This run uses the ASAP7 PDK with modified .lib files. The gates' delay, capacitance and power values were changed, so the results differ from those of the original ASAP7. The other PDK files (.lef, .gds, wire RC) are unchanged.

File: src/rtl/conv_window_gen_pkg.sv
// Shared types and constants for the 3x3 RGB window generator.
//   pix_t : one 8-bit unsigned channel sample
//   rgb_t : one pixel, [CH_R]=R, [CH_G]=G, [CH_B]=B
//   win_t : one 3x3 window of a single channel, [k][l] = pixel(row-2+k, col-2+l)
package conv_pkg;

  typedef logic [7:0]      pix_t;
  typedef pix_t [2:0]      rgb_t;
  typedef pix_t [2:0][2:0] win_t;

  localparam int CH_R = 2;
  localparam int CH_G = 1;
  localparam int CH_B = 0;
  localparam int K    = 3;

endpackage

File: src/rtl/conv_window_gen_if.sv
// Pixel-in / window-out bus of conv_window_gen.
//   pixel side : pix_valid, pix_ready, pix_in (raster-order RGB stream)
//   window side: win_valid, win_ready, win_r/g/b, win_row, win_col, win_last
// Modports:
//   master : the environment (pixel source + window sink)
//   slave  : the window generator itself
interface conv_window_gen_if #(
  parameter int IMG_W = 8,
  parameter int IMG_H = 8
);
  import conv_pkg::*;

  localparam int RW = $clog2(IMG_H);
  localparam int CW = $clog2(IMG_W);

  logic          pix_valid;
  logic          pix_ready;
  rgb_t          pix_in;
  logic          win_valid;
  logic          win_ready;
  win_t          win_r;
  win_t          win_g;
  win_t          win_b;
  logic [RW-1:0] win_row;
  logic [CW-1:0] win_col;
  logic          win_last;

  modport master (
    output pix_valid, pix_in, win_ready,
    input  pix_ready, win_valid, win_r, win_g, win_b, win_row, win_col, win_last
  );

  modport slave (
    input  pix_valid, pix_in, win_ready,
    output pix_ready, win_valid, win_r, win_g, win_b, win_row, win_col, win_last
  );

endinterface

File: src/rtl/conv_window_gen_line_buffer.sv
// conv_line_buffer: one colour channel of the window generator.
// Holds the two previous image rows (lb0 = row-2, lb1 = row-1), each IMG_W
// deep and indexed by column, plus a 3x3 column shift register.
//   clk       : clock
//   acc_i     : pixel accepted this cycle (shared across channels)
//   col_i     : column of the accepted pixel
//   pix_i     : this channel's sample of the accepted pixel
//   win_nxt_o : window that results if the current pixel is accepted
// Storage is deliberately not reset: the top suppresses windows until two
// fresh rows have been accepted, so stale contents are never observed.
module conv_line_buffer
  import conv_pkg::*;
#(
  parameter int IMG_W = 8,
  parameter int CW    = $clog2(IMG_W)
) (
  input  logic          clk,
  input  logic          acc_i,
  input  logic [CW-1:0] col_i,
  input  pix_t          pix_i,
  output win_t          win_nxt_o
);

  pix_t       lb0_q [IMG_W];
  pix_t       lb1_q [IMG_W];
  pix_t [2:0] col_new;
  win_t       sr_q;

  // New column l=2, top to bottom: row-2, row-1, current row.
  assign col_new = {pix_i, lb1_q[col_i], lb0_q[col_i]};

  // Window after the shift, so the top can register it on the accepting edge.
  always_comb begin
    win_nxt_o = sr_q;
    for (int k = 0; k < K; k++)
      win_nxt_o[k] = {col_new[k], sr_q[k][2], sr_q[k][1]};
  end

  always_ff @(posedge clk) begin
    if (acc_i) begin
      lb0_q[col_i] <= lb1_q[col_i];
      lb1_q[col_i] <= pix_i;
      sr_q         <= win_nxt_o;
    end
  end

endmodule

File: src/rtl/conv_window_gen.sv
// conv_window_gen: streaming 3x3 window generator for RGB raster images.
// Tracks (row, col) of accepted pixels, feeds three per-channel line buffers
// and registers a window whenever the accepted pixel completes a full
// neighbourhood inside the image (row >= 2 and col >= 2).
//   clk   : clock
//   rst_n : asynchronous active-low reset
//   bus   : conv_window_gen_if.slave (pixel stream in, window stream out)
// The output register is a single pipeline stage: a new pixel is taken only
// when the held window is absent or leaving this cycle.
module conv_window_gen
  import conv_pkg::*;
#(
  parameter int IMG_W = 8,
  parameter int IMG_H = 8
) (
  input  logic              clk,
  input  logic              rst_n,
  conv_window_gen_if.slave  bus
);

  localparam int RW = $clog2(IMG_H);
  localparam int CW = $clog2(IMG_W);
  localparam logic [RW-1:0] ROW_LAST = RW'(IMG_H - 1);
  localparam logic [CW-1:0] COL_LAST = CW'(IMG_W - 1);

  logic [RW-1:0]  row_q, row_d;
  logic [CW-1:0]  col_q, col_d;
  logic           ready;
  logic           acc;
  logic           prod;
  logic           win_valid_q, win_valid_d;
  logic           win_last_q;
  logic [RW-1:0]  win_row_q;
  logic [CW-1:0]  win_col_q;
  win_t [K-1:0]   win_nxt;
  win_t [K-1:0]   win_q;

  assign ready = !win_valid_q || bus.win_ready;
  assign acc   = bus.pix_valid && ready;
  // Windows with col < 2 would mix columns from the previous row: suppress.
  assign prod  = acc && (row_q >= RW'(2)) && (col_q >= CW'(2));

  for (genvar ch = 0; ch < K; ch++) begin : g_ch
    conv_line_buffer #(.IMG_W(IMG_W), .CW(CW)) u_lb (
      .clk       (clk),
      .acc_i     (acc),
      .col_i     (col_q),
      .pix_i     (bus.pix_in[ch]),
      .win_nxt_o (win_nxt[ch])
    );
  end

  always_comb begin
    row_d = row_q;
    col_d = col_q;
    if (acc) begin
      if (col_q == COL_LAST) begin
        col_d = '0;
        row_d = (row_q == ROW_LAST) ? '0 : row_q + RW'(1);
      end else begin
        col_d = col_q + CW'(1);
      end
    end
  end

  // A producing accept always (re)loads the register, even while the old
  // window is leaving, so back-to-back windows keep win_valid high.
  assign win_valid_d = prod || (win_valid_q && !bus.win_ready);

  always_ff @(posedge clk or negedge rst_n) begin
    if (!rst_n) begin
      row_q       <= '0;
      col_q       <= '0;
      win_valid_q <= 1'b0;
      win_last_q  <= 1'b0;
      win_row_q   <= '0;
      win_col_q   <= '0;
      win_q       <= '0;
    end else begin
      row_q       <= row_d;
      col_q       <= col_d;
      win_valid_q <= win_valid_d;
      if (prod) begin
        win_q      <= win_nxt;
        win_row_q  <= row_q - RW'(2);
        win_col_q  <= col_q - CW'(2);
        win_last_q <= (row_q == ROW_LAST) && (col_q == COL_LAST);
      end
    end
  end

  assign bus.pix_ready = ready;
  assign bus.win_valid = win_valid_q;
  assign bus.win_r     = win_q[CH_R];
  assign bus.win_g     = win_q[CH_G];
  assign bus.win_b     = win_q[CH_B];
  assign bus.win_row   = win_row_q;
  assign bus.win_col   = win_col_q;
  assign bus.win_last  = win_last_q;

endmodule
File: src/flat_wrapper.sv
// flat-port wrapper written by rule: the top's interface ports become plain ports
module conv_window_gen_flat import conv_pkg::*;
#(
  parameter int IMG_W = 8,
  parameter int IMG_H = 8
)
  (clk, rst_n, bus_pix_valid, bus_pix_in, bus_win_ready, bus_pix_ready, bus_win_valid, bus_win_r, bus_win_g, bus_win_b, bus_win_row, bus_win_col, bus_win_last);
  conv_window_gen_if #(.IMG_W(IMG_W), .IMG_H(IMG_H)) bus_i ();
  input  logic clk;
  input  logic rst_n;
  input wire logic [$bits(bus_i.pix_valid)-1:0] bus_pix_valid;
  input wire logic [$bits(bus_i.pix_in)-1:0] bus_pix_in;
  input wire logic [$bits(bus_i.win_ready)-1:0] bus_win_ready;
  output wire logic [$bits(bus_i.pix_ready)-1:0] bus_pix_ready;
  output wire logic [$bits(bus_i.win_valid)-1:0] bus_win_valid;
  output wire logic [$bits(bus_i.win_r)-1:0] bus_win_r;
  output wire logic [$bits(bus_i.win_g)-1:0] bus_win_g;
  output wire logic [$bits(bus_i.win_b)-1:0] bus_win_b;
  output wire logic [$bits(bus_i.win_row)-1:0] bus_win_row;
  output wire logic [$bits(bus_i.win_col)-1:0] bus_win_col;
  output wire logic [$bits(bus_i.win_last)-1:0] bus_win_last;
  assign bus_i.pix_valid = bus_pix_valid;
  assign bus_i.pix_in = bus_pix_in;
  assign bus_i.win_ready = bus_win_ready;
  assign bus_pix_ready = bus_i.pix_ready;
  assign bus_win_valid = bus_i.win_valid;
  assign bus_win_r = bus_i.win_r;
  assign bus_win_g = bus_i.win_g;
  assign bus_win_b = bus_i.win_b;
  assign bus_win_row = bus_i.win_row;
  assign bus_win_col = bus_i.win_col;
  assign bus_win_last = bus_i.win_last;
  conv_window_gen #(.IMG_W(IMG_W), .IMG_H(IMG_H)) u_core (.clk(clk), .rst_n(rst_n), .bus(bus_i));
endmodule
File: config.mk
export PLATFORM = asap7
export DESIGN_NAME = conv_window_gen_flat
export DESIGN_NICKNAME = d
export VERILOG_FILES = /design/src/rtl/conv_window_gen_pkg.sv /design/src/rtl/conv_window_gen_if.sv /design/src/rtl/conv_window_gen_line_buffer.sv /design/src/rtl/conv_window_gen.sv /design/src/flat_wrapper.sv
export SDC_FILE = /design/constraint.sdc
export NUM_CORES = 1
export LEC_CHECK = 0
export BC_NLDM_LIB_FILES = /design/modified/asap7sc7p5t_AO_RVT_FF_nldm_211120.lib /design/modified/asap7sc7p5t_INVBUF_RVT_FF_nldm_220122.lib /design/modified/asap7sc7p5t_OA_RVT_FF_nldm_211120.lib /design/modified/asap7sc7p5t_SIMPLE_RVT_FF_nldm_211120.lib /design/modified/asap7sc7p5t_SEQ_RVT_FF_nldm_220123.lib
export BUFFER_PORTS_ARGS = -buffer_cell BUFx2_ASAP7_75t_R
export CORE_ASPECT_RATIO = 2
export CORE_MARGIN = 1.2
export CORE_UTILIZATION = 56
export CORNER = BC
export CTS_BUF_LIST = BUFx8_ASAP7_75t_R
export CTS_CLUSTER_SIZE = 10
export DETAILED_ROUTE_END_ITERATION = 6
export HOLD_SLACK_MARGIN = 3.0
export PLACE_DENSITY = 0.79
export SLEW_MARGIN = 15
export SYNTH_ARGS = -nofsm -noshare
export SYNTH_HDL_FRONTEND = slang
export SYNTH_SLANG_ARGS = --single-unit
File: constraint.sdc
# times in ps, capacitances in fF
create_clock -name clk -period 190 [get_ports clk]
set_input_delay 38 -clock clk [delete_from_list [all_inputs] [get_ports clk]]
set_output_delay 38 -clock clk [all_outputs]
set_load 0.5 [all_outputs]
File: asap7_excerpts/config.mk
# Excerpt of asap7/config.mk
# A value set with ?= is a default, which the design's own settings replace.
export DONT_USE_CELLS          = *x1p*_ASAP7* *xp*_ASAP7*
export DONT_USE_CELLS          += SDF* ICG*
export IO_PLACER_H             ?= M4
export IO_PLACER_V             ?= M5
export PLACE_DENSITY ?= 0.60
export MIN_ROUTING_LAYER       ?= M2
export MIN_CLK_ROUTING_LAYER   ?= M4
export MAX_ROUTING_LAYER       ?= M7
File: asap7_excerpts/tech.lef
# Excerpt of asap7/lef/asap7_tech_1x_201209.lef
LAYER M1
  TYPE ROUTING ;
  DIRECTION VERTICAL ;
  PITCH 0.036 ;
  WIDTH 0.018 ;
END M1
LAYER M2
  TYPE ROUTING ;
  DIRECTION HORIZONTAL ;
  WIDTH 0.018 ;
  PITCH 0.045 0.036 ;
END M2
LAYER M3
  TYPE ROUTING ;
  DIRECTION VERTICAL ;
  PITCH 0.036 ;
  WIDTH 0.018 ;
END M3
LAYER M4
  TYPE ROUTING ;
  DIRECTION HORIZONTAL ;
  PITCH 0.048 ;
  WIDTH 0.024 ;
END M4
LAYER M5
  TYPE ROUTING ;
  DIRECTION VERTICAL ;
  PITCH 0.048 ;
  WIDTH 0.024 ;
END M5
LAYER M6
  TYPE ROUTING ;
  DIRECTION HORIZONTAL ;
  PITCH 0.064 ;
  WIDTH 0.032 ;
END M6
LAYER M7
  TYPE ROUTING ;
  DIRECTION VERTICAL ;
  PITCH 0.064 ;
  WIDTH 0.032 ;
  TYPE ROUTING ;
  DIRECTION VERTICAL ;
END M7
# Excerpt of asap7/lef/asap7sc7p5t_28_R_1x_220121a.lef
SITE asap7sc7p5t
  CLASS CORE ;
  SIZE 0.054 BY 0.270 ;
END asap7sc7p5t
File: asap7_excerpts/setRC.tcl
# Excerpt of asap7/setRC.tcl
# Resistance in kohm and capacitance in fF, per um of wire. Final timing uses extracted values instead.
set_layer_rc -layer M2 -resistance 4.62311E-02 -capacitance 1.84542E-01
set_layer_rc -layer M3 -resistance 3.63251E-02 -capacitance 1.53955E-01
set_layer_rc -layer M4 -resistance 2.03083E-02 -capacitance 1.89434E-01
set_layer_rc -layer M5 -resistance 1.93005E-02 -capacitance 1.71593E-01
set_layer_rc -layer M6 -resistance 1.18619E-02 -capacitance 1.76146E-01
set_layer_rc -layer M7 -resistance 1.25311E-02 -capacitance 1.47030E-01
set_wire_rc -signal -resistance 3.23151E-02 -capacitance 1.73323E-01
set_wire_rc -clock -resistance 5.13971E-02 -capacitance 1.44549E-01
File: asap7_excerpts/modified/cells.lib
/* modified .lib (not the original values) */
/* An excerpt, not the whole library; the values are the modified ones that the flow read. It holds,
   for a selection of cell families, the type with the most total area after synthesis of run 1. It
   also covers part of the worst setup path after synthesis of run 1. Some of that path's arcs have
   their delay table, with only the index points near the path's slews and loads. Where several
   tables fit an arc's edges, the slowest sets its delay; tables that set no delay on this path are
   left out. The other tables are samples, cut to their first index points. All files have the units
   and conditions of the first. Everything else is left out. */
/* /design/modified/asap7sc7p5t_AO_RVT_FF_nldm_211120.lib (modified) */
library (asap7sc7p5t_AO_RVT_FF_nldm_211120) {
  delay_model : table_lookup;
  capacitive_load_unit (1,ff);
  leakage_power_unit : "1pW";
  time_unit : "1ps";
  voltage_unit : "1V";
  input_threshold_pct_fall : 50;
  input_threshold_pct_rise : 50;
  nom_voltage : 0.77;
  output_threshold_pct_fall : 50;
  output_threshold_pct_rise : 50;
  slew_lower_threshold_pct_fall : 10;
  slew_lower_threshold_pct_rise : 10;
  slew_upper_threshold_pct_fall : 90;
  slew_upper_threshold_pct_rise : 90;
  lu_table_template (delay_template_7x7_x1) {
    variable_1 : input_net_transition;
    variable_2 : total_output_net_capacitance;
  }
  cell (AO21x1_ASAP7_75t_R) {
    area : 0.08748;
    leakage_power () {
      value : 90.2166;
    }
    pin (Y) {
      direction : output;
      function : "(A1 * A2) + (B)";
      max_capacitance : 46.08;
      timing () {
        related_pin : "A1";
        timing_sense : positive_unate;
        timing_type : combinational;
        cell_rise (delay_template_7x7_x1) {
          index_1 ("5, 10");
          index_2 ("0.72, 1.44");
          values ( \
            "14.1513, 16.7619", \
            "15.159, 17.7738" \
          );
        }
      }
    }
    pin (A1) {
      direction : input;
      capacitance : 0.576607;
      rise_capacitance : 0.576607;
      fall_capacitance : 0.568785;
    }
    pin (A2) {
      direction : input;
      capacitance : 0.589781;
      rise_capacitance : 0.589781;
      fall_capacitance : 0.589621;
    }
    pin (B) {
      direction : input;
      capacitance : 0.590051;
      rise_capacitance : 0.582941;
      fall_capacitance : 0.590051;
    }
  }
}
/* /design/modified/asap7sc7p5t_INVBUF_RVT_FF_nldm_220122.lib (modified) */
library (asap7sc7p5t_INVBUF_RVT_FF_nldm_211120) {
  lu_table_template (delay_template_7x7_x1) {
    variable_1 : input_net_transition;
    variable_2 : total_output_net_capacitance;
  }
  cell (BUFx12f_ASAP7_75t_R) {
    area : 0.26244;
    pin (Y) {
      direction : output;
      function : "A";
      max_capacitance : 368.64;
      timing () {
        related_pin : "A";
        timing_sense : positive_unate;
        timing_type : combinational;
        cell_fall (delay_template_7x7_x1) {
          index_1 ("5, 10, 20, 40");
          index_2 ("5.76, 11.52, 23.04");
          values ( \
            "10.7818, 12.319, 14.8839", \
            "12.1922, 13.7306, 16.3149", \
            "14.8409, 16.3912, 18.9908", \
            "18.6774, 20.3071, 22.9928" \
          );
        }
      }
    }
    pin (A) {
      direction : input;
      capacitance : 2.31556;
      rise_capacitance : 2.31556;
      fall_capacitance : 2.31125;
    }
  }
  cell (BUFx2_ASAP7_75t_R) {
    area : 0.0729;
    leakage_power () {
      value : 153.952;
    }
    pin (Y) {
      direction : output;
      function : "A";
      max_capacitance : 92.16;
    }
    pin (A) {
      direction : input;
      capacitance : 0.513567;
      rise_capacitance : 0.513567;
      fall_capacitance : 0.513268;
    }
  }
  cell (BUFx4f_ASAP7_75t_R) {
    area : 0.11664;
    pin (Y) {
      direction : output;
      function : "A";
      max_capacitance : 184.32;
      timing () {
        related_pin : "A";
        timing_sense : positive_unate;
        timing_type : combinational;
        cell_fall (delay_template_7x7_x1) {
          index_1 ("5, 10, 20, 40");
          index_2 ("2.88, 5.76, 11.52");
          values ( \
            "11.2808, 13.2055, 16.5271", \
            "12.7647, 14.6941, 18.0096", \
            "15.4579, 17.3487, 20.6774", \
            "19.4671, 21.4935, 24.9217" \
          );
        }
      }
    }
    pin (A) {
      direction : input;
      capacitance : 0.970055;
      rise_capacitance : 0.970055;
      fall_capacitance : 0.969557;
    }
  }
  cell (BUFx6f_ASAP7_75t_R) {
    area : 0.1458;
    pin (Y) {
      direction : output;
      function : "A";
      max_capacitance : 184.32;
      timing () {
        related_pin : "A";
        timing_sense : positive_unate;
        timing_type : combinational;
        cell_fall (delay_template_7x7_x1) {
          index_1 ("40, 80");
          index_2 ("2.88, 5.76, 11.52");
          values ( \
            "18.3521, 19.8792, 22.3749", \
            "23.8007, 25.4613, 28.1453" \
          );
        }
      }
    }
    pin (A) {
      direction : input;
      capacitance : 1.18651;
      rise_capacitance : 1.18651;
      fall_capacitance : 1.18336;
    }
  }
  cell (INVx1_ASAP7_75t_R) {
    area : 0.04374;
    leakage_power () {
      value : 49.2505;
    }
    pin (Y) {
      direction : output;
      function : "!A";
      max_capacitance : 46.08;
      timing () {
        related_pin : "A";
        timing_sense : negative_unate;
        timing_type : combinational;
        cell_rise (delay_template_7x7_x1) {
          index_1 ("5, 10, 20");
          index_2 ("0.72, 1.44, 2.88");
          values ( \
            "4.32437, 5.96865, 9.18842", \
            "5.55498, 7.36882, 10.5741", \
            "7.29653, 9.70586, 13.5024" \
          );
        }
      }
    }
    pin (A) {
      direction : input;
      capacitance : 0.519624;
      rise_capacitance : 0.519595;
      fall_capacitance : 0.519624;
    }
  }
}
/* /design/modified/asap7sc7p5t_OA_RVT_FF_nldm_211120.lib (modified) */
library (asap7sc7p5t_OA_RVT_FF_nldm_211120) {
  lu_table_template (delay_template_7x7_x1) {
    variable_1 : input_net_transition;
    variable_2 : total_output_net_capacitance;
  }
  power_lut_template (power_template_7x7_x1) {
    variable_1 : input_transition_time;
    variable_2 : total_output_net_capacitance;
  }
  cell (OA31x2_ASAP7_75t_R) {
    area : 0.2187;
    leakage_power () {
      value : 152.165;
    }
    pin (Y) {
      direction : output;
      function : "(A1 * B1) + (A2 * B1) + (A3 * B1)";
      max_capacitance : 92.16;
      timing () {
        related_pin : "B1";
        timing_sense : positive_unate;
        timing_type : combinational;
        when : "(A1 * !A2 * !A3)";
        cell_rise (delay_template_7x7_x1) {
          index_1 ("10, 20");
          index_2 ("1.44, 2.88");
          values ( \
            "15.0885, 16.9812", \
            "16.4152, 18.3077" \
          );
        }
      }
      internal_power () {
        related_pin : "B1";
        when : "(!A1 * !A2 * A3)";
        rise_power (power_template_7x7_x1) {
          index_1 ("5, 10");
          index_2 ("1.44, 2.88");
          values ( \
            "0.156041, 0.160951", \
            "0.153477, 0.158304" \
          );
        }
      }
    }
    pin (A1) {
      direction : input;
      capacitance : 1.03547;
      rise_capacitance : 1.01625;
      fall_capacitance : 1.03547;
    }
    pin (A2) {
      direction : input;
      capacitance : 1.04004;
      rise_capacitance : 1.02317;
      fall_capacitance : 1.04004;
    }
    pin (A3) {
      direction : input;
      capacitance : 1.22821;
      rise_capacitance : 1.22821;
      fall_capacitance : 1.22653;
    }
    pin (B1) {
      direction : input;
      capacitance : 0.589534;
      rise_capacitance : 0.589534;
      fall_capacitance : 0.581558;
    }
  }
}
/* /design/modified/asap7sc7p5t_SIMPLE_RVT_FF_nldm_211120.lib (modified) */
library (asap7sc7p5t_SIMPLE_RVT_FF_nldm_250407) {
  lu_table_template (delay_template_7x7) {
    variable_1 : input_net_transition;
    variable_2 : total_output_net_capacitance;
  }
  power_lut_template (power_template_7x7) {
    variable_1 : input_transition_time;
    variable_2 : total_output_net_capacitance;
  }
  cell (AND2x2_ASAP7_75t_R) {
    area : 0.08748;
    cell_leakage_power : 116.979;
    leakage_power () {
      value : 116.979;
    }
    pin (Y) {
      direction : output;
      function : "(A * B)";
      max_capacitance : 92.16;
      timing () {
        related_pin : "A";
        timing_sense : positive_unate;
        timing_type : combinational;
        cell_rise (delay_template_7x7) {
          index_1 ("5, 10, 20");
          index_2 ("1.44, 2.88");
          values ( \
            "12.3142, 14.4228", \
            "13.1362, 15.2427", \
            "14.6031, 16.7208" \
          );
        }
      }
    }
    pin (A) {
      direction : input;
      capacitance : 0.424145;
      rise_capacitance : 0.424145;
      fall_capacitance : 0.415677;
    }
    pin (B) {
      direction : input;
      capacitance : 0.432758;
      rise_capacitance : 0.432104;
      fall_capacitance : 0.432758;
    }
  }
  cell (NAND2x1_ASAP7_75t_R) {
    area : 0.08748;
    cell_leakage_power : 97.1203;
    leakage_power () {
      value : 97.1203;
    }
    pin (Y) {
      direction : output;
      function : "(!A) + (!B)";
      max_capacitance : 46.08;
      timing () {
        related_pin : "B";
        timing_sense : negative_unate;
        timing_type : combinational;
        cell_rise (delay_template_7x7) {
          index_1 ("10, 20, 40");
          index_2 ("0.72, 1.44");
          values ( \
            "8.74033, 11.1064", \
            "11.2517, 14.3808", \
            "14.9293, 19.0288" \
          );
        }
      }
      internal_power () {
        related_pin : "B";
        rise_power (power_template_7x7) {
          index_1 ("5, 10");
          index_2 ("0.72, 1.44, 2.88");
          values ( \
            "0.207194, 0.22653, 0.244222", \
            "0.188973, 0.205749, 0.225262" \
          );
        }
      }
    }
    pin (A) {
      direction : input;
      capacitance : 1.11135;
      rise_capacitance : 1.11135;
      fall_capacitance : 1.07667;
    }
    pin (B) {
      direction : input;
      capacitance : 1.11297;
      rise_capacitance : 1.11131;
      fall_capacitance : 1.11297;
    }
  }
  cell (NOR2x1_ASAP7_75t_R) {
    area : 0.08748;
    cell_leakage_power : 55.9649;
    leakage_power () {
      value : 55.9649;
    }
    pin (Y) {
      direction : output;
      function : "(!A * !B)";
      max_capacitance : 46.08;
      timing () {
        related_pin : "A";
        timing_sense : negative_unate;
        timing_type : combinational;
        cell_rise (delay_template_7x7) {
          index_1 ("5, 10, 20");
          index_2 ("0.72, 1.44");
          values ( \
            "7.48223, 9.5654", \
            "8.8262, 10.9759", \
            "10.5577, 13.1207" \
          );
        }
      }
    }
    pin (A) {
      direction : input;
      capacitance : 0.882446;
      rise_capacitance : 0.852728;
      fall_capacitance : 0.882446;
    }
    pin (B) {
      direction : input;
      capacitance : 0.894394;
      rise_capacitance : 0.894394;
      fall_capacitance : 0.892806;
    }
  }
  cell (OR4x1_ASAP7_75t_R) {
    area : 0.10206;
    cell_leakage_power : 62.8269;
    leakage_power () {
      value : 62.8269;
    }
    pin (Y) {
      direction : output;
      function : "(A) + (B) + (C) + (D)";
      max_capacitance : 46.08;
      timing () {
        related_pin : "C";
        timing_sense : positive_unate;
        timing_type : combinational;
        cell_fall (delay_template_7x7) {
          index_1 ("5, 10, 20");
          index_2 ("0.72, 1.44, 2.88");
          values ( \
            "21.2593, 23.7094, 27.7081", \
            "22.0187, 24.4575, 28.4607", \
            "23.5207, 25.9564, 29.9599" \
          );
        }
      }
    }
    pin (A) {
      direction : input;
      capacitance : 0.610945;
      rise_capacitance : 0.610945;
      fall_capacitance : 0.609503;
    }
    pin (B) {
      direction : input;
      capacitance : 0.57069;
      rise_capacitance : 0.559994;
      fall_capacitance : 0.57069;
    }
    pin (C) {
      direction : input;
      capacitance : 0.569471;
      rise_capacitance : 0.557689;
      fall_capacitance : 0.569471;
    }
    pin (D) {
      direction : input;
      capacitance : 0.586312;
      rise_capacitance : 0.573503;
      fall_capacitance : 0.586312;
    }
  }
  cell (TIEHIx1_ASAP7_75t_R) {
    area : 0.04374;
    cell_leakage_power : 1.04646;
    leakage_power () {
      value : 1.04646;
    }
    pin (H) {
      direction : output;
      function : "1";
    }
  }
  cell (XNOR2x2_ASAP7_75t_R) {
    area : 0.16038;
    cell_leakage_power : 146.647;
    leakage_power () {
      value : 146.647;
    }
    pin (Y) {
      direction : output;
      function : "(A * B) + (!A * !B)";
      max_capacitance : 92.16;
      timing () {
        related_pin : "A";
        timing_sense : non_unate;
        timing_type : combinational;
        cell_rise (delay_template_7x7) {
          index_1 ("5, 10");
          index_2 ("1.44, 2.88");
          values ( \
            "20.1132, 22.3126", \
            "21.234, 23.4386" \
          );
        }
      }
    }
    pin (A) {
      direction : input;
      capacitance : 0.800858;
      rise_capacitance : 0.796114;
      fall_capacitance : 0.800858;
    }
    pin (B) {
      direction : input;
      capacitance : 0.750612;
      rise_capacitance : 0.750612;
      fall_capacitance : 0.679481;
    }
  }
}
/* /design/modified/asap7sc7p5t_SEQ_RVT_FF_nldm_220123.lib (modified) */
library (asap7sc7p5t_SEQ_RVT_FF_nldm_220123) {
  lu_table_template (delay_template_7x7) {
    variable_1 : input_net_transition;
    variable_2 : total_output_net_capacitance;
  }
  power_lut_template (passive_power_template_7x1) {
    variable_1 : input_transition_time;
  }
  cell (DFFASRHQNx1_ASAP7_75t_R) {
    area : 0.37908;
    pin (QN) {
      direction : output;
      function : "IQN";
      max_capacitance : 46.08;
      timing () {
        related_pin : "CLK";
        timing_sense : non_unate;
        timing_type : rising_edge;
        cell_fall (delay_template_7x7) {
          index_1 ("5, 10");
          index_2 ("1.44, 2.88, 5.76");
          values ( \
            "45.2936, 52.3674, 63.1567", \
            "47.0152, 54.0898, 64.8759" \
          );
        }
      }
    }
    pin (CLK) {
      direction : input;
      capacitance : 0.533341;
      rise_capacitance : 0.533341;
      fall_capacitance : 0.533135;
    }
    pin (D) {
      direction : input;
      capacitance : 0.660835;
      rise_capacitance : 0.660835;
      fall_capacitance : 0.657742;
    }
    pin (RESETN) {
      direction : input;
      capacitance : 0.851084;
      rise_capacitance : 0.851084;
      fall_capacitance : 0.848321;
    }
    pin (SETN) {
      direction : input;
      capacitance : 1.23433;
      rise_capacitance : 1.23184;
      fall_capacitance : 1.23433;
    }
    ff (IQN,IQNN) {
      clear : "!SETN";
      clocked_on : "CLK";
      next_state : "!D";
      preset : "!RESETN";
    }
  }
  cell (DFFHQNx1_ASAP7_75t_R) {
    area : 0.2916;
    leakage_power () {
      value : 137.135;
    }
    pin (QN) {
      direction : output;
      function : "IQN";
      max_capacitance : 46.08;
    }
    pin (CLK) {
      direction : input;
      capacitance : 0.553331;
      rise_capacitance : 0.548496;
      fall_capacitance : 0.553331;
      internal_power () {
        when : "(!D * !QN)";
        fall_power (passive_power_template_7x1) {
          index_1 ("5, 10, 20");
          values ( \
            "0.59125, 0.586477, 0.58223" \
          );
        }
      }
    }
    pin (D) {
      direction : input;
      capacitance : 0.658631;
      rise_capacitance : 0.658631;
      fall_capacitance : 0.656411;
    }
    ff (IQN,IQNN) {
      clocked_on : "CLK";
      next_state : "!D";
    }
  }
}
Results with the modified .lib:
Use of the excerpt's cells after synthesis of run 1

Instances and area:

| library cell                  | count | area (µm²) |
|---|---|---|
| DFFHQNx1                      | 528   | 153.965 |
| DFFASRHQNx1                   | 230   | 87.188 |
| NAND2x1                       | 646   | 56.512 |
| OA31x2                        | 232   | 50.738 |
| AO21x1                        | 309   | 27.031 |
| AND2x2                        | 216   | 18.896 |
| INVx1                         | 318   | 13.909 |
| NOR2x1                        | 153   | 13.384 |
| BUFx2                         | 149   | 10.862 |
| BUFx4f                        | 29    | 3.383 |
| BUFx6f                        | 14    | 2.041 |
| OR4x1                         | 5     | 0.510 |
| XNOR2x2                       | 3     | 0.481 |
| BUFx12f                       | 1     | 0.262 |
| TIEHIx1                       | 1     | 0.044 |
| types not in the excerpt (24) | 563   | 61.396 |
| all cells                     | 3,397 | 500.604 |

Cell delays on the worst setup path before layout of run 1

Ideal clock, no wire load.

Path type: reg-to-reg
Launch clock arrival: 0.0 ps

Arcs:

| library cell | pins      | transitions  | slew at the input (ps) | fanout | output load (fF) | cell delay (ps) | arrival at the output (ps) |
|---|---|---|---|---|---|---|---|
| DFFASRHQNx1  | CLK to QN | rise to fall | 0.0                    | 5      | 4.95             | 58.4            | 58.4 |
| BUFx6f       | A to Y    | fall to fall | 41.0                   | 10     | 9.47             | 21.6            | 80.0 |
| BUFx12f      | A to Y    | fall to fall | 11.1                   | 10     | 7.78             | 13.0            | 93.1 |
| OR4x1        | C to Y    | fall to fall | 6.6                    | 1      | 0.62             | 21.2            | 114.2 |
| BUFx3        | A to Y    | fall to fall | 8.0                    | 8      | 6.21             | 15.7            | 129.9 |
| BUFx4f       | A to Y    | fall to fall | 11.9                   | 10     | 10.08            | 17.7            | 147.6 |
| NAND2x1      | B to Y    | fall to rise | 13.9                   | 1      | 0.59             | 9.2             | 156.8 |
| OA31x2       | B1 to Y   | rise to rise | 14.4                   | 1      | 0.66             | 14.6            | 171.5 |

Data arrival time: 171.5 ps
Data required time: 173.3 ps
Slack: 1.8 ps

Results with the modified .lib:
==> flow_summary_export.csv, run 1 <==
group,metric,value,unit
worst_setup_path,r2r-start,"u_core.col_q[1]$_DFFE_PN0P_",
cells_and_area,diodes,0,
worst_setup_path,r2r_end,"u_core.bus.win_r[47]$_DFFE_PN0P_",
cells_and_area,design_area,596,um^2
worst_setup_path,crit_arrival,255,ps
detailed_routing,antenna_left,0,
worst_setup_path,max_stage_delay,48,ps
timing,fmax,4790,MHz
timing,worstMarginPinSlew,120,ps
worst_setup_path,crit_type,"flip-flop to flip-flop",
power,vdd_ir_drop_max,18.3,mV
worst_setup_path,worst-endpoint-required,236,ps
synthesis,netlist_instances,3397,
hold_path,hold_path_class,"primary input to flip-flop",
worst_setup_path,crit_path_end_kind,"flip-flop",
worst_setup_path,cpLargestDelayFamily,"buffers and inverters",
synthesis,yosysTopAreaCellShare,30.8,%
clock_network,clk_path_buf_depth,3,
clock_network,numCtsBuffers,87,
timing,finalSetupTns,-1838,ps
detailed_routing,drtIter0Drc,781,
detailed_routing,drt_first_pass_iters,5,
timing,rsz0062_at_grt,"yes",
timing,finClkSkew,4.98,ps
global_routing,grt.overflow.total,0,
timing,max_slew_margin,62.6,%
detailed_routing,vias_per_cell,7.37,
global_routing,grt_start_max_net_pins,47,
clock_network,cts_tree,"built",
hold_path,min_path_cells,3,
global_routing,use_m2,29.1,%
clock_network,clk_latency,64,ps
power,total_power,31600,uW
synthesis,seq_area_frac_synth,48.2,%
cells_and_area,area_growth,19.1,%
placed_design,io_buffers,252,
floorplan,die_w,23.5,um
synthesis,synth.avg_cell_area,0.147,um^2
detailed_routing,wl_per_cell,2.57,um
worst_setup_path,path_common_cell,"BUFx6f",
synthesis,synth_seq_cells,758,
global_routing,gr-usage-m3,26.6,%
global_routing,grt_pass1_wl,16.8,mm
clock_network,cts_num_sinks,758,
global_routing,busiest_layer,"M2",
placed_design,dp_hpwl,7.83,mm
worst_setup_path,worst-path-buf-inv,4,
worst_setup_path,slowest_stage,"DFFASRHQNx1",
timing,finalSetupViolCount,342,
clock_network,clk_pin_slew,11,ps
worst_setup_path,start_kind,"flip-flop",
hold_path,hold_start,"bus_pix_in[2]",
clock_network,h-tree-depth,3,
detailed_routing,wl,11.6,mm
timing,drv_slew,0,
floorplan,core-area,887,um^2
floorplan,ioPinCount,253,
cells_and_area,nets,4159,
clock_network,cts_root_buf,"BUFx8",
timing,finalCriticalPeriod,209,ps
global_routing,first_global_vias,30100,
cells_and_area,layout-drive-gt1-share,40.2,%
timing,hold_viol,0,
placed_design,placed_area,549,um^2
synthesis,synthDistinctLibCells,39,
timing,setup_ws,-18.7,ps
global_routing,gr-usage-m4,2.62,%
synthesis,synth_top_area_cell,"DFFHQNx1",
synthesis,synth_top_flop_cell,"DFFHQNx1",
power,cellLeakagePower,0.453,uW
floorplan,initial_core_util,56.4,%
worst_setup_path,reg2reg_slack,-19,ps
detailed_routing,drc_errors,0,
outcome,outcome,"finished with violations",
timing,hold-worst-slack,7.75,ps
synthesis,synth_warnings,1,
worst_setup_path,critPathMaxFanout,29,
synthesis,netlist_area,501,um^2
floorplan,placementRows,156,
synthesis,async_reset_ff_share,30.3,%
placed_design,place.gp.congestion,0.583,
worst_setup_path,rr_worst_depth,8,
power,powerDensity,52900,nW/um^2
placed_design,dp_slack,-15.6,ps
outcome,violations,"negative setup slack",
run,max_cap_viol_count,0,
synthesis,synth_area_leaders,"DFFHQNx1 31%, DFFASRHQNx1 17%, NAND2x1 11%",
floorplan,die_y,44.7,um
global_routing,gr-usage-all-layers,12.5,%
worst_setup_path,crit_chain,"BUFx3 > BUFx6f > BUFx12f > NAND2x1 > OA211x2 > AO21x1 > BUFx6f > OA31x2",
hold_path,hold_path_end,"u_core.g_ch[0].u_lb.lb1_q[7][2]$_DFFE_PP_",
timing,timing.final.crit_share,110,%
floorplan,dieArea,1050,um^2
detailed_routing,routed-via-count,33200,
power by group:
part | switching (uW) | total, uW | internal, uW
logic | 8040 | 16200 | 8130
clock network | 2160 | 4260 | 2090
registers | 2050 | 11100 | 9080
logic make-up (layout without fill, tap and decap cells):
family,count (synthesis),count (layout),synth area share [%]
AND/OR/NAND/NOR,1048,1049,18.4
AO/OA/AOI/OAI,973,973,25.4
flip-flops,758,758,48.2
buffers and inverters,613,1175,7.85
XOR/XNOR,4,4,0.128
other,1,230,0.00874
metrics by stage:
stage | std cells | utilization (%)
5_1_grt | 4501 | 67.2
3_3_place_gp | 4208 | 61.9
6_report | 4501 | 67.2
3_5_place_dp | 4208 | 61.9
4_1_cts | 4421 | 65.1
2_1_floorplan | 3626 | -
what timing repair did:
| action | CTS | global route |
|---|---|---|
| pin swaps | 15 | 61 |
| endpoints found under the hold margin | 161 | 0 |
| setup buffers | 24 | 56 |
| endpoints found under the setup margin | 230 | 479 |
| gates resized for setup | 77 | 214 |
| cloned | 8 | 29 |
| hold buffers | 36 | 0 |
state kept, by name, indices dropped and copies added (netlist names):
signal                      count
u_core.g_ch.u_lb.lb1_q        192
u_core.bus.win_b               72
u_core.row_q                    3
u_core.bus.win_valid            1
u_core.bus.win_g               72
u_core.g_ch.u_lb.win_nxt_o    144
u_core.col_q                    3
u_core.bus.win_r               72
u_core.bus.win_last             1
u_core.bus.win_col              3
u_core.g_ch.u_lb.lb0_q        192
u_core.bus.win_row              3
layout by cell type, fill, tap and decap left out, types with 20 or more instances in the layout:
cell         synthesis  routed
AO21x2              20      25
AND2x4               5      33
NOR2x1             153     150
OA31x2             232     232
NAND2x2              1      78
AOI21x1             77      77
BUFx12f              1      51
AND2x2             216     188
AO21x1             309     304
NAND2x1            646     569
TIEHIx1              1     230
DFFHQNx1           528     528
INVx1              318     369
BUFx4f              29      20
BUFx3               99     183
DFFASRHQNx1        230     230
BUFx2              149     288
OA21x2             221     221
BUFx8                0      87
OA211x2             42      42
AO33x2              33      33
BUFx6f              14     155
how the worst max path moves through the flow:
stage                     slack, ps  cells past startpoint                           start                                           to
after floorplan                   2                      7     u_core.col_q[1]$_DFFE_PN0P_    u_core.g_ch[2].u_lb.lb0_q[2][0]$_DFFE_PP_
after global placement          -14                      7     u_core.col_q[1]$_DFFE_PN0P_  u_core.g_ch[0].u_lb.win_nxt_o[39]$_DFFE_PP_
after detailed placement        -16                      7     u_core.col_q[1]$_DFFE_PN0P_    u_core.g_ch[0].u_lb.lb0_q[5][7]$_DFFE_PP_
after CTS                        -7                      8  u_core.bus.win_valid$_DFF_PN0_             u_core.bus.win_r[39]$_DFFE_PN0P_
after global routing            -18                      8     u_core.col_q[1]$_DFFE_PN0P_             u_core.bus.win_r[47]$_DFFE_PN0P_
final                           -19                      8     u_core.col_q[1]$_DFFE_PN0P_             u_core.bus.win_r[47]$_DFFE_PN0P_
cell type report:
type	count	area, um^2
clock buffer	87	15.2
clock inverter	60	3.16
fill	3925	291
inverter	321	14.2
multi-input combinational	2026	227
sequential	758	241
tap	312	9.10
tie	230	10.1
timing repair buffer	707	76.6
routing by layer:
layer	up-vias	wire, um
M1	12300	-
M2	18400	3970
M3	2257	5950
M4	262	1370
M5	0	270
M6	0	0
M7	-	0
worst reg2reg max path: stages (launching register included):
cell and delay (ps):
DFFASRHQNx1 48, BUFx3 19, BUFx6f 14, BUFx12f 15, NAND2x1 33, OA211x2 14, AO21x1 17, BUFx6f 16
OA31x2 17
cell usage after synthesis (2+ instances only):
cell,count
AND2x2,216
AND2x4,5
AND3x1,10
AND4x1,2
AO21x1,309
AO21x2,20
AO31x2,10
AO32x1,12
AO33x2,33
AOI21x1,77
AOI22x1,10
BUFx2,149
BUFx3,99
BUFx4f,29
BUFx6f,14
DFFASRHQNx1,230
DFFHQNx1,528
INVx1,318
INVx2,2
NAND2x1,646
NOR2x1,153
NOR2x2,2
OA211x2,42
OA21x2,221
OA31x2,232
OAI21x1,4
OR2x2,2
OR3x1,5
OR4x1,5
XNOR2x2,3
Power figures use the tool's default switching activity.
==> run 2: changes to the inputs <==
Settings changed: ABC_AREA from default to 1, CORE_UTILIZATION 56 to 57, PLACE_DENSITY 0.79 to 0.8.
Results with the modified .lib:
==> run 2 against run 1 <==
Against the previous run: the run still ends with negative setup slack unresolved; via count increased by 6.4%; sequential power decreased by 11%; synthesized area rose by 5.1%; sequential share of layout area fell by 1.5 points; largest cell class unchanged.
==> flow_summary_export.csv, run 2 <==
group,metric,value,unit
floorplan,ioPinCount,253,
worst_setup_path,crit_arrival,256,ps
floorplan,placementRows,158,
detailed_routing,antenna_left,0,
timing,timing.final.crit_share,107,%
synthesis,synth_top_area_cell,"DFFHQNx1",
timing,worstMarginPinSlew,122,ps
cells_and_area,final_cell_mix,"1111 x OAI21x1, 757 x INVx1, 528 x DFFHQNx1, 353 x NOR2x1, 321 x BUFx2",
clock_network,cts_num_sinks,758,
worst_setup_path,cpLargestDelayFamily,"buffers and inverters",
synthesis,synth_compound_area_share,29.5,%
cells_and_area,multi_input_area,235,um^2
worst_setup_path,critPathMaxFanout,8,
clock_network,cts_root_buf,"BUFx8",
worst_setup_path,start_kind,"flip-flop",
synthesis,async_reset_ff_share,30.3,%
floorplan,core-area,915,um^2
synthesis,yosysTopAreaCellShare,29.3,%
placed_design,dp_cells,4743,
floorplan,die_w,23.9,um
clock_network,cts_tree,"built",
synthesis,synth.avg_cell_area,0.134,um^2
clock_network,numCtsBuffers,87,
run,max_cap_viol_count,0,
global_routing,use_m2,26.5,%
cells_and_area,final_util,67.6,%
global_routing,gr-usage-all-layers,12.5,%
timing,finalSetupViolCount,181,
timing,fmax,4910,MHz
synthesis,synth_area_leaders,"DFFHQNx1 29%, OAI21x1 25%, DFFASRHQNx1 17%",
detailed_routing,vias_per_cell,7.00,
worst_setup_path,rr_worst_depth,9,
worst_setup_path,slowest_stage,"DFFASRHQNx1",
timing,finClkSkew,6.07,ps
power,powerDensity,51500,nW/um^2
timing,finalSetupTns,-759,ps
detailed_routing,drc_errors,0,
outcome,outcome,"finished with violations",
placed_design,dp_slack,-5.91,ps
worst_setup_path,worst-endpoint-required,242,ps
synthesis,synth_top_flop_cell,"DFFHQNx1",
synthesis,synth_comb_area_leader,"compound AO/OA/AOI/OAI gates",
detailed_routing,drtIter0Drc,470,
synthesis,netlist_area,526,um^2
cells_and_area,seqCellArea,241,um^2
timing,setup_ws,-13.7,ps
cells_and_area,layout-drive-gt1-share,21.8,%
worst_setup_path,worst-path-buf-inv,6,
synthesis,netlist_instances,3929,
power,cellLeakagePower,0.444,uW
global_routing,busiest_layer,"M3",
cells_and_area,area_growth,17.5,%
worst_setup_path,max_stage_delay,53,ps
worst_setup_path,r2r_end,"u_core.g_ch[2].u_lb.lb1_q[4][5]$_DFFE_PP_",
detailed_routing,wl_per_cell,2.29,um
clock_network,clk_pin_slew,11,ps
synthesis,synth_seq_cells,758,
placed_design,dp_hpwl,8.45,mm
floorplan,initial_core_util,57.5,%
worst_setup_path,reg2reg_slack,-14,ps
floorplan,dieArea,1080,um^2
timing,rsz0062_at_grt,"yes",
placed_design,io_buffers,252,
worst_setup_path,crit_cells,9,
hold_path,hold_path_class,"primary input to flip-flop",
global_routing,grt_start_max_net_pins,83,
synthesis,seq_area_frac_synth,45.8,%
synthesis,synth_common_cells,"1111 x OAI21x1, 707 x INVx1, 528 x DFFHQNx1",
worst_setup_path,critPathCapture,"u_core.g_ch[2].u_lb.lb1_q[4][5]$_DFFE_PP_",
timing,drv_slew,0,
global_routing,grt_pass1_wl,17.3,mm
global_routing,first_global_vias,31900,
timing,max_slew_margin,61.9,%
synthesis,yosysMostFrequentCell,"OAI21x1",
detailed_routing,routed-via-count,35300,
timing,finalCriticalPeriod,204,ps
power,vdd_ir_drop_max,21.2,mV
cells_and_area,stdcell_count,5044,
global_routing,grt.overflow.total,0,
cells_and_area,nets,4697,
detailed_routing,drt_first_pass_iters,4,
synthesis,synth-xor-area-share,0.152,%
timing,hold_viol,0,
worst_setup_path,startpoint,"u_core.bus.win_valid$_DFF_PN0_",
worst_setup_path,crit_type,"flip-flop to flip-flop",
hold_path,hold_start,"bus_pix_in[11]",
outcome,violations,"negative setup slack",
worst_setup_path,crit_chain,"OAI21x1 > BUFx6f > BUFx12f > OR4x2 > BUFx6f > BUFx12f > BUFx12f > BUFx6f > OAI21x1",
clock_network,h-tree-depth,3,
synthesis,synth_warnings,1,
synthesis,yosys.area_share.simple,14.1,%
cells_and_area,diodes,0,
cells_and_area,fillers,4408,
timing,hold-worst-slack,8.67,ps
worst_setup_path,crit_path_end_kind,"flip-flop",
worst_setup_path,r2r-start,"u_core.bus.win_valid$_DFF_PN0_",
cells_and_area,final_common_cell,"OAI21x1",
global_routing,gr-usage-m3,28.8,%
synthesis,synthAdderAreaFrac,0,%
global_routing,gr-usage-m4,2.52,%
clock_network,clk_latency,64,ps
synthesis,synthDistinctLibCells,28,
placed_design,place.gp.congestion,0.576,
floorplan,die_y,45.4,um
detailed_routing,wl,11.6,mm
clock_network,clk_path_buf_depth,3,
-- run 2: cell types whose count changed after synthesis, sizes merged, moves of 151 or more --
cell	previous run	this run
OA21	221	30
NAND2	647	385
INV	321	711
AND2	221	70
NOR2	155	359
OA31	232	17
AO21	329	125
OAI21	4	1111
-- run 2: what timing repair did --
item | 4_1_cts | 5_1_grt
setup buffers | 7 | 61
hold buffers | 71 | 0
cloned | 0 | 16
resized for setup | 12 | 150
endpoints found under the hold margin | 186 | 0
pin swaps | 2 | 24
setup endpoints to repair | 39 | 195
-- run 2: metrics by stage --
step / power (uW) / area [um^2]
final: 31800 / 618
after CTS: 31100 / 601
after global placement: 26500 / 576
after detailed placement: 26700 / 576
after global routing: 32900 / 618
after floorplan: 23100 / 536
-- run 2: layout make-up --
cell class	count	share of cell area (%)
Clock buffer	87	2.46
Clock inverter	61	0.505
Inverter	711	5.06
Multi-Input combinational cell	2172	37.9
Sequential cell	758	39.0
Tap cell	316	1.49
Tie cell	230	1.63
Timing Repair Buffer	709	11.9
-- run 2: logic make-up (layout without fill, tap and decap cells) --
family	Yosys count	after routing
AO/OA/AOI/OAI	1341	1341
buffers and inverters	999	1568
AND/OR/NAND/NOR	825	826
flip-flops	758	758
XOR/XNOR	5	5
other	1	230
-- run 2: worst min path at each step --
stage	endpoint	slack (ps)	cells after the start
2_1_floorplan	u_core.bus.win_b[0]$_DFFE_PN0P_	19	0
3_3_place_gp	u_core.bus.win_b[53]$_DFFE_PN0P_	34	1
3_5_place_dp	u_core.bus.win_b[48]$_DFFE_PN0P_	34	1
4_1_cts	u_core.g_ch[0].u_lb.win_nxt_o[61]$_DFFE_PP_	3	3
5_1_grt	u_core.g_ch[1].u_lb.lb1_q[1][1]$_DFFE_PP_	4	4
6_report	u_core.g_ch[1].u_lb.lb1_q[1][3]$_DFFE_PP_	9	4
-- run 2: tightest hold or removal path, cell delays in order --
cell,delay [ps]
BUFx2,9
BUFx2,13
BUFx2,12
OA21x2,11
-- run 2: layer usage --
metal | wire length (um) | share of wire [%]
M7 | 0 | 0
M6 | 0 | 0
M5 | 273 | 2.4
M4 | 1190 | 10
M3 | 6430 | 56
M2 | 3680 | 32
-- run 2: power breakdown --
part           internal (uW)  total, uW  switching [uW]
Sequential              8590       9900            1310
Combinational           6210      17700           11500
Clock                   2100       4270            2170
Total                  16900      31800           14900
==> run 3: changes to the inputs <==
Settings changed: PLACE_DENSITY 0.8 to 0.89.
Results with the modified .lib:
==> run 3 against run 2 <==
Against the previous run: the run still ends with negative setup slack unresolved; maximum frequency down 2.3%; sequential share of layout area down 0.34 points; combinational power up 3%; via count up 3.2%; clock skew down 0.93 ps; setup slack worse by 4.8 ps; flip-flop and latch count unchanged; clock power about the same; first-iteration DRC count up 25%; largest power group unchanged.
==> flow_summary_export.csv, run 3 (synthesized netlist as in run 2, its figures left out) <==
group,metric,value,unit
global_routing,grt_pass1_wl,17.8,mm
worst_setup_path,max_stage_delay,55,ps
global_routing,first_global_vias,32700,
detailed_routing,wl_per_cell,2.49,um
global_routing,gr-usage-all-layers,12.8,%
cells_and_area,final_util,68.2,%
worst_setup_path,start_kind,"flip-flop",
timing,rsz0062_at_grt,"yes",
clock_network,cts_tree,"built",
power,pwr-share-seq,30.6,%
clock_network,h-tree-depth,3,
power,pwr-share-comb,56.2,%
placed_design,dp_hpwl,8.71,mm
cells_and_area,final_common_cell,"OAI21x1",
timing,finalSetupViolCount,154,
placed_design,place.gp.congestion,0.607,
timing,hold_viol,0,
floorplan,ioPinCount,253,
detailed_routing,wl,12.6,mm
clock_network,cts_num_sinks,758,
floorplan,dieArea,1080,um^2
worst_setup_path,crit_chain,"BUFx3 > INVx4 > OR3x1 > OR2x4 > BUFx12f > NAND2x2 > OAI21x1",
floorplan,core-area,915,um^2
detailed_routing,antenna_left,0,
power,cellLeakagePower,0.451,uW
floorplan,die_y,45.4,um
detailed_routing,drc_errors,0,
global_routing,grt.overflow.total,0,
floorplan,placementRows,158,
clock_network,cts_root_buf,"BUFx8",
timing,drv_slew,0,
clock_network,clk_latency,63,ps
cells_and_area,final_cell_mix,"1111 x OAI21x1, 757 x INVx1, 528 x DFFHQNx1, 330 x NOR2x1, 319 x BUFx2",
power,p_clk_share,13.1,%
detailed_routing,drt_first_pass_iters,4,
hold_path,hold_path_class,"primary input to flip-flop",
worst_setup_path,slowest_stage,"DFFASRHQNx1",
cells_and_area,stdcell_count,5058,
worst_setup_path,cpLargestDelayFamily,"simple AND/OR/NAND/NOR gates",
worst_setup_path,crit_path_end_kind,"flip-flop",
power,vdd_ir_drop_max,24.6,mV
clock_network,clk_pin_slew,11,ps
outcome,violations,"negative setup slack",
placed_design,io_buffers,252,
global_routing,grt_start_max_net_pins,54,
worst_setup_path,worst-endpoint-required,248,ps
cells_and_area,diodes,0,
timing,fmax,4790,MHz
detailed_routing,vias_per_cell,7.21,
cells_and_area,design_area,624,um^2
worst_setup_path,crit_cells,7,
worst_setup_path,crit_type,"flip-flop to flip-flop",
floorplan,die_w,23.9,um
worst_setup_path,crit_arrival,266,ps
timing,max_slew_margin,65.7,%
clock_network,clk_path_buf_depth,3,
timing,finClkSkew,5.14,ps
hold_path,min_path_cells,4,
cells_and_area,area_growth,18.6,%
cells_and_area,layout-drive-gt1-share,22.7,%
worst_setup_path,worst-path-buf-inv,3,
timing,setup_ws,-18.6,ps
floorplan,initial_core_util,57.5,%
cells_and_area,nets,4714,
outcome,outcome,"finished with violations",
clock_network,numCtsBuffers,86,
placed_design,placed_area,575,um^2
worst_setup_path,critPathMaxFanout,20,
timing,finalCriticalPeriod,209,ps
placed_design,dp_cells,4731,
power,net-switching-power,15400,uW
detailed_routing,drtIter0Drc,586,
run,max_cap_viol_count,0,
worst_setup_path,rr_worst_depth,7,
timing,timing.final.crit_share,110,%
power,powerDensity,52300,nW/um^2
power,p_int,17200,uW
timing,worstMarginPinSlew,110,ps
detailed_routing,routed-via-count,36500,
power,p_sw_share,47.1,%
-- run 3: cell types whose count changed in the layout (fill, tap and decap cells not counted), sizes merged --
cell and delta:
AND2 +2, INV -6, OR2 -1, BUF +17, CKINVDC +2
-- run 3: area by class of cell --
cell class,count,area [um^2]
flip-flops and latches,758,241
fillers,3667,291
repair inverters,1,0.0875
tie cells,230,10.1
clock inverters,56,3.15
inverters,711,31.4
repair buffers,725,76.5
well taps,316,9.21
multi-input cells,2173,237
clock buffers,88,15.4
-- run 3: layer usage --
layer	vias to the layer above	wire [um]	part of all wire, %	track usage (%)
M7	-	0	0	0
M6	0	0	0	0
M5	0	525	4.2	2.79
M4	376	1430	11	2.39
M3	2534	7130	57	30.8
M2	20000	3500	28	25.7
M1	13500	-	-	-
-- run 3: per-stage QoR --
stage          setup slack (ps)  hold slack [ps]  setup TNS, ps  total power (uW)
6_report                  -18.6             7.92           -646             32600
5_1_grt                   -15.3             3.42           -724             33600
4_1_cts                   -3.07             3.02          -15.1             31100
3_5_place_dp              -9.06             33.9           -123             26700
3_3_place_gp              -4.88             33.8          -31.5             26400
2_1_floorplan              4.77             19.1              0             23100
-- run 3: path summary, 6_finish.rpt --
kind	startpoint	to	slack [ps]
setup / recovery	u_core.col_q[2]$_DFFE_PN0P_	u_core.g_ch[1].u_lb.lb1_q[3][4]$_DFFE_PP_	-19
hold / removal	bus_pix_in[16]	u_core.g_ch[2].u_lb.lb1_q[1][0]$_DFFE_PP_	8
setup reg to reg	u_core.col_q[2]$_DFFE_PN0P_	u_core.g_ch[1].u_lb.lb1_q[3][4]$_DFFE_PP_	-19
hold reg to reg	u_core.g_ch[1].u_lb.win_nxt_o[49]$_DFFE_PP_	u_core.bus.win_g[49]$_DFFE_PN0P_	32
max in group asynchronous	rst_n	u_core.bus.win_b[66]$_DFFE_PN0P_	111
min in group asynchronous	rst_n	u_core.bus.win_b[27]$_DFFE_PN0P_	18
-- run 3: what timing repair did --
item / 4_1_cts / 5_1_grt
gates resized for setup: 9 / 214
hold buffers: 69 / 0
endpoints found under the hold margin: 317 / 0
pin swaps: 1 / 33
cloned: 0 / 21
setup endpoints to repair: 24 / 282
setup buffers: 6 / 90
-- run 3: worst register-to-register path, stage by stage (launching register included) --
cell,delay (ps)
DFFASRHQNx1,55
BUFx3,17
INVx4,7
OR3x1,22
OR2x4,28
BUFx12f,16
NAND2x2,53
OAI21x1,7
-- run 3: power groups by stage --
stage          Combinational [uW]  Sequential (uW)  Clock (uW)
2_1_floorplan               13200             9850           0
3_3_place_gp                16400            10000           0
3_5_place_dp                16600            10100           0
4_1_cts                     16900             9940        4260
5_1_grt                     19000            10100        4440
6_report                    18300             9990        4280
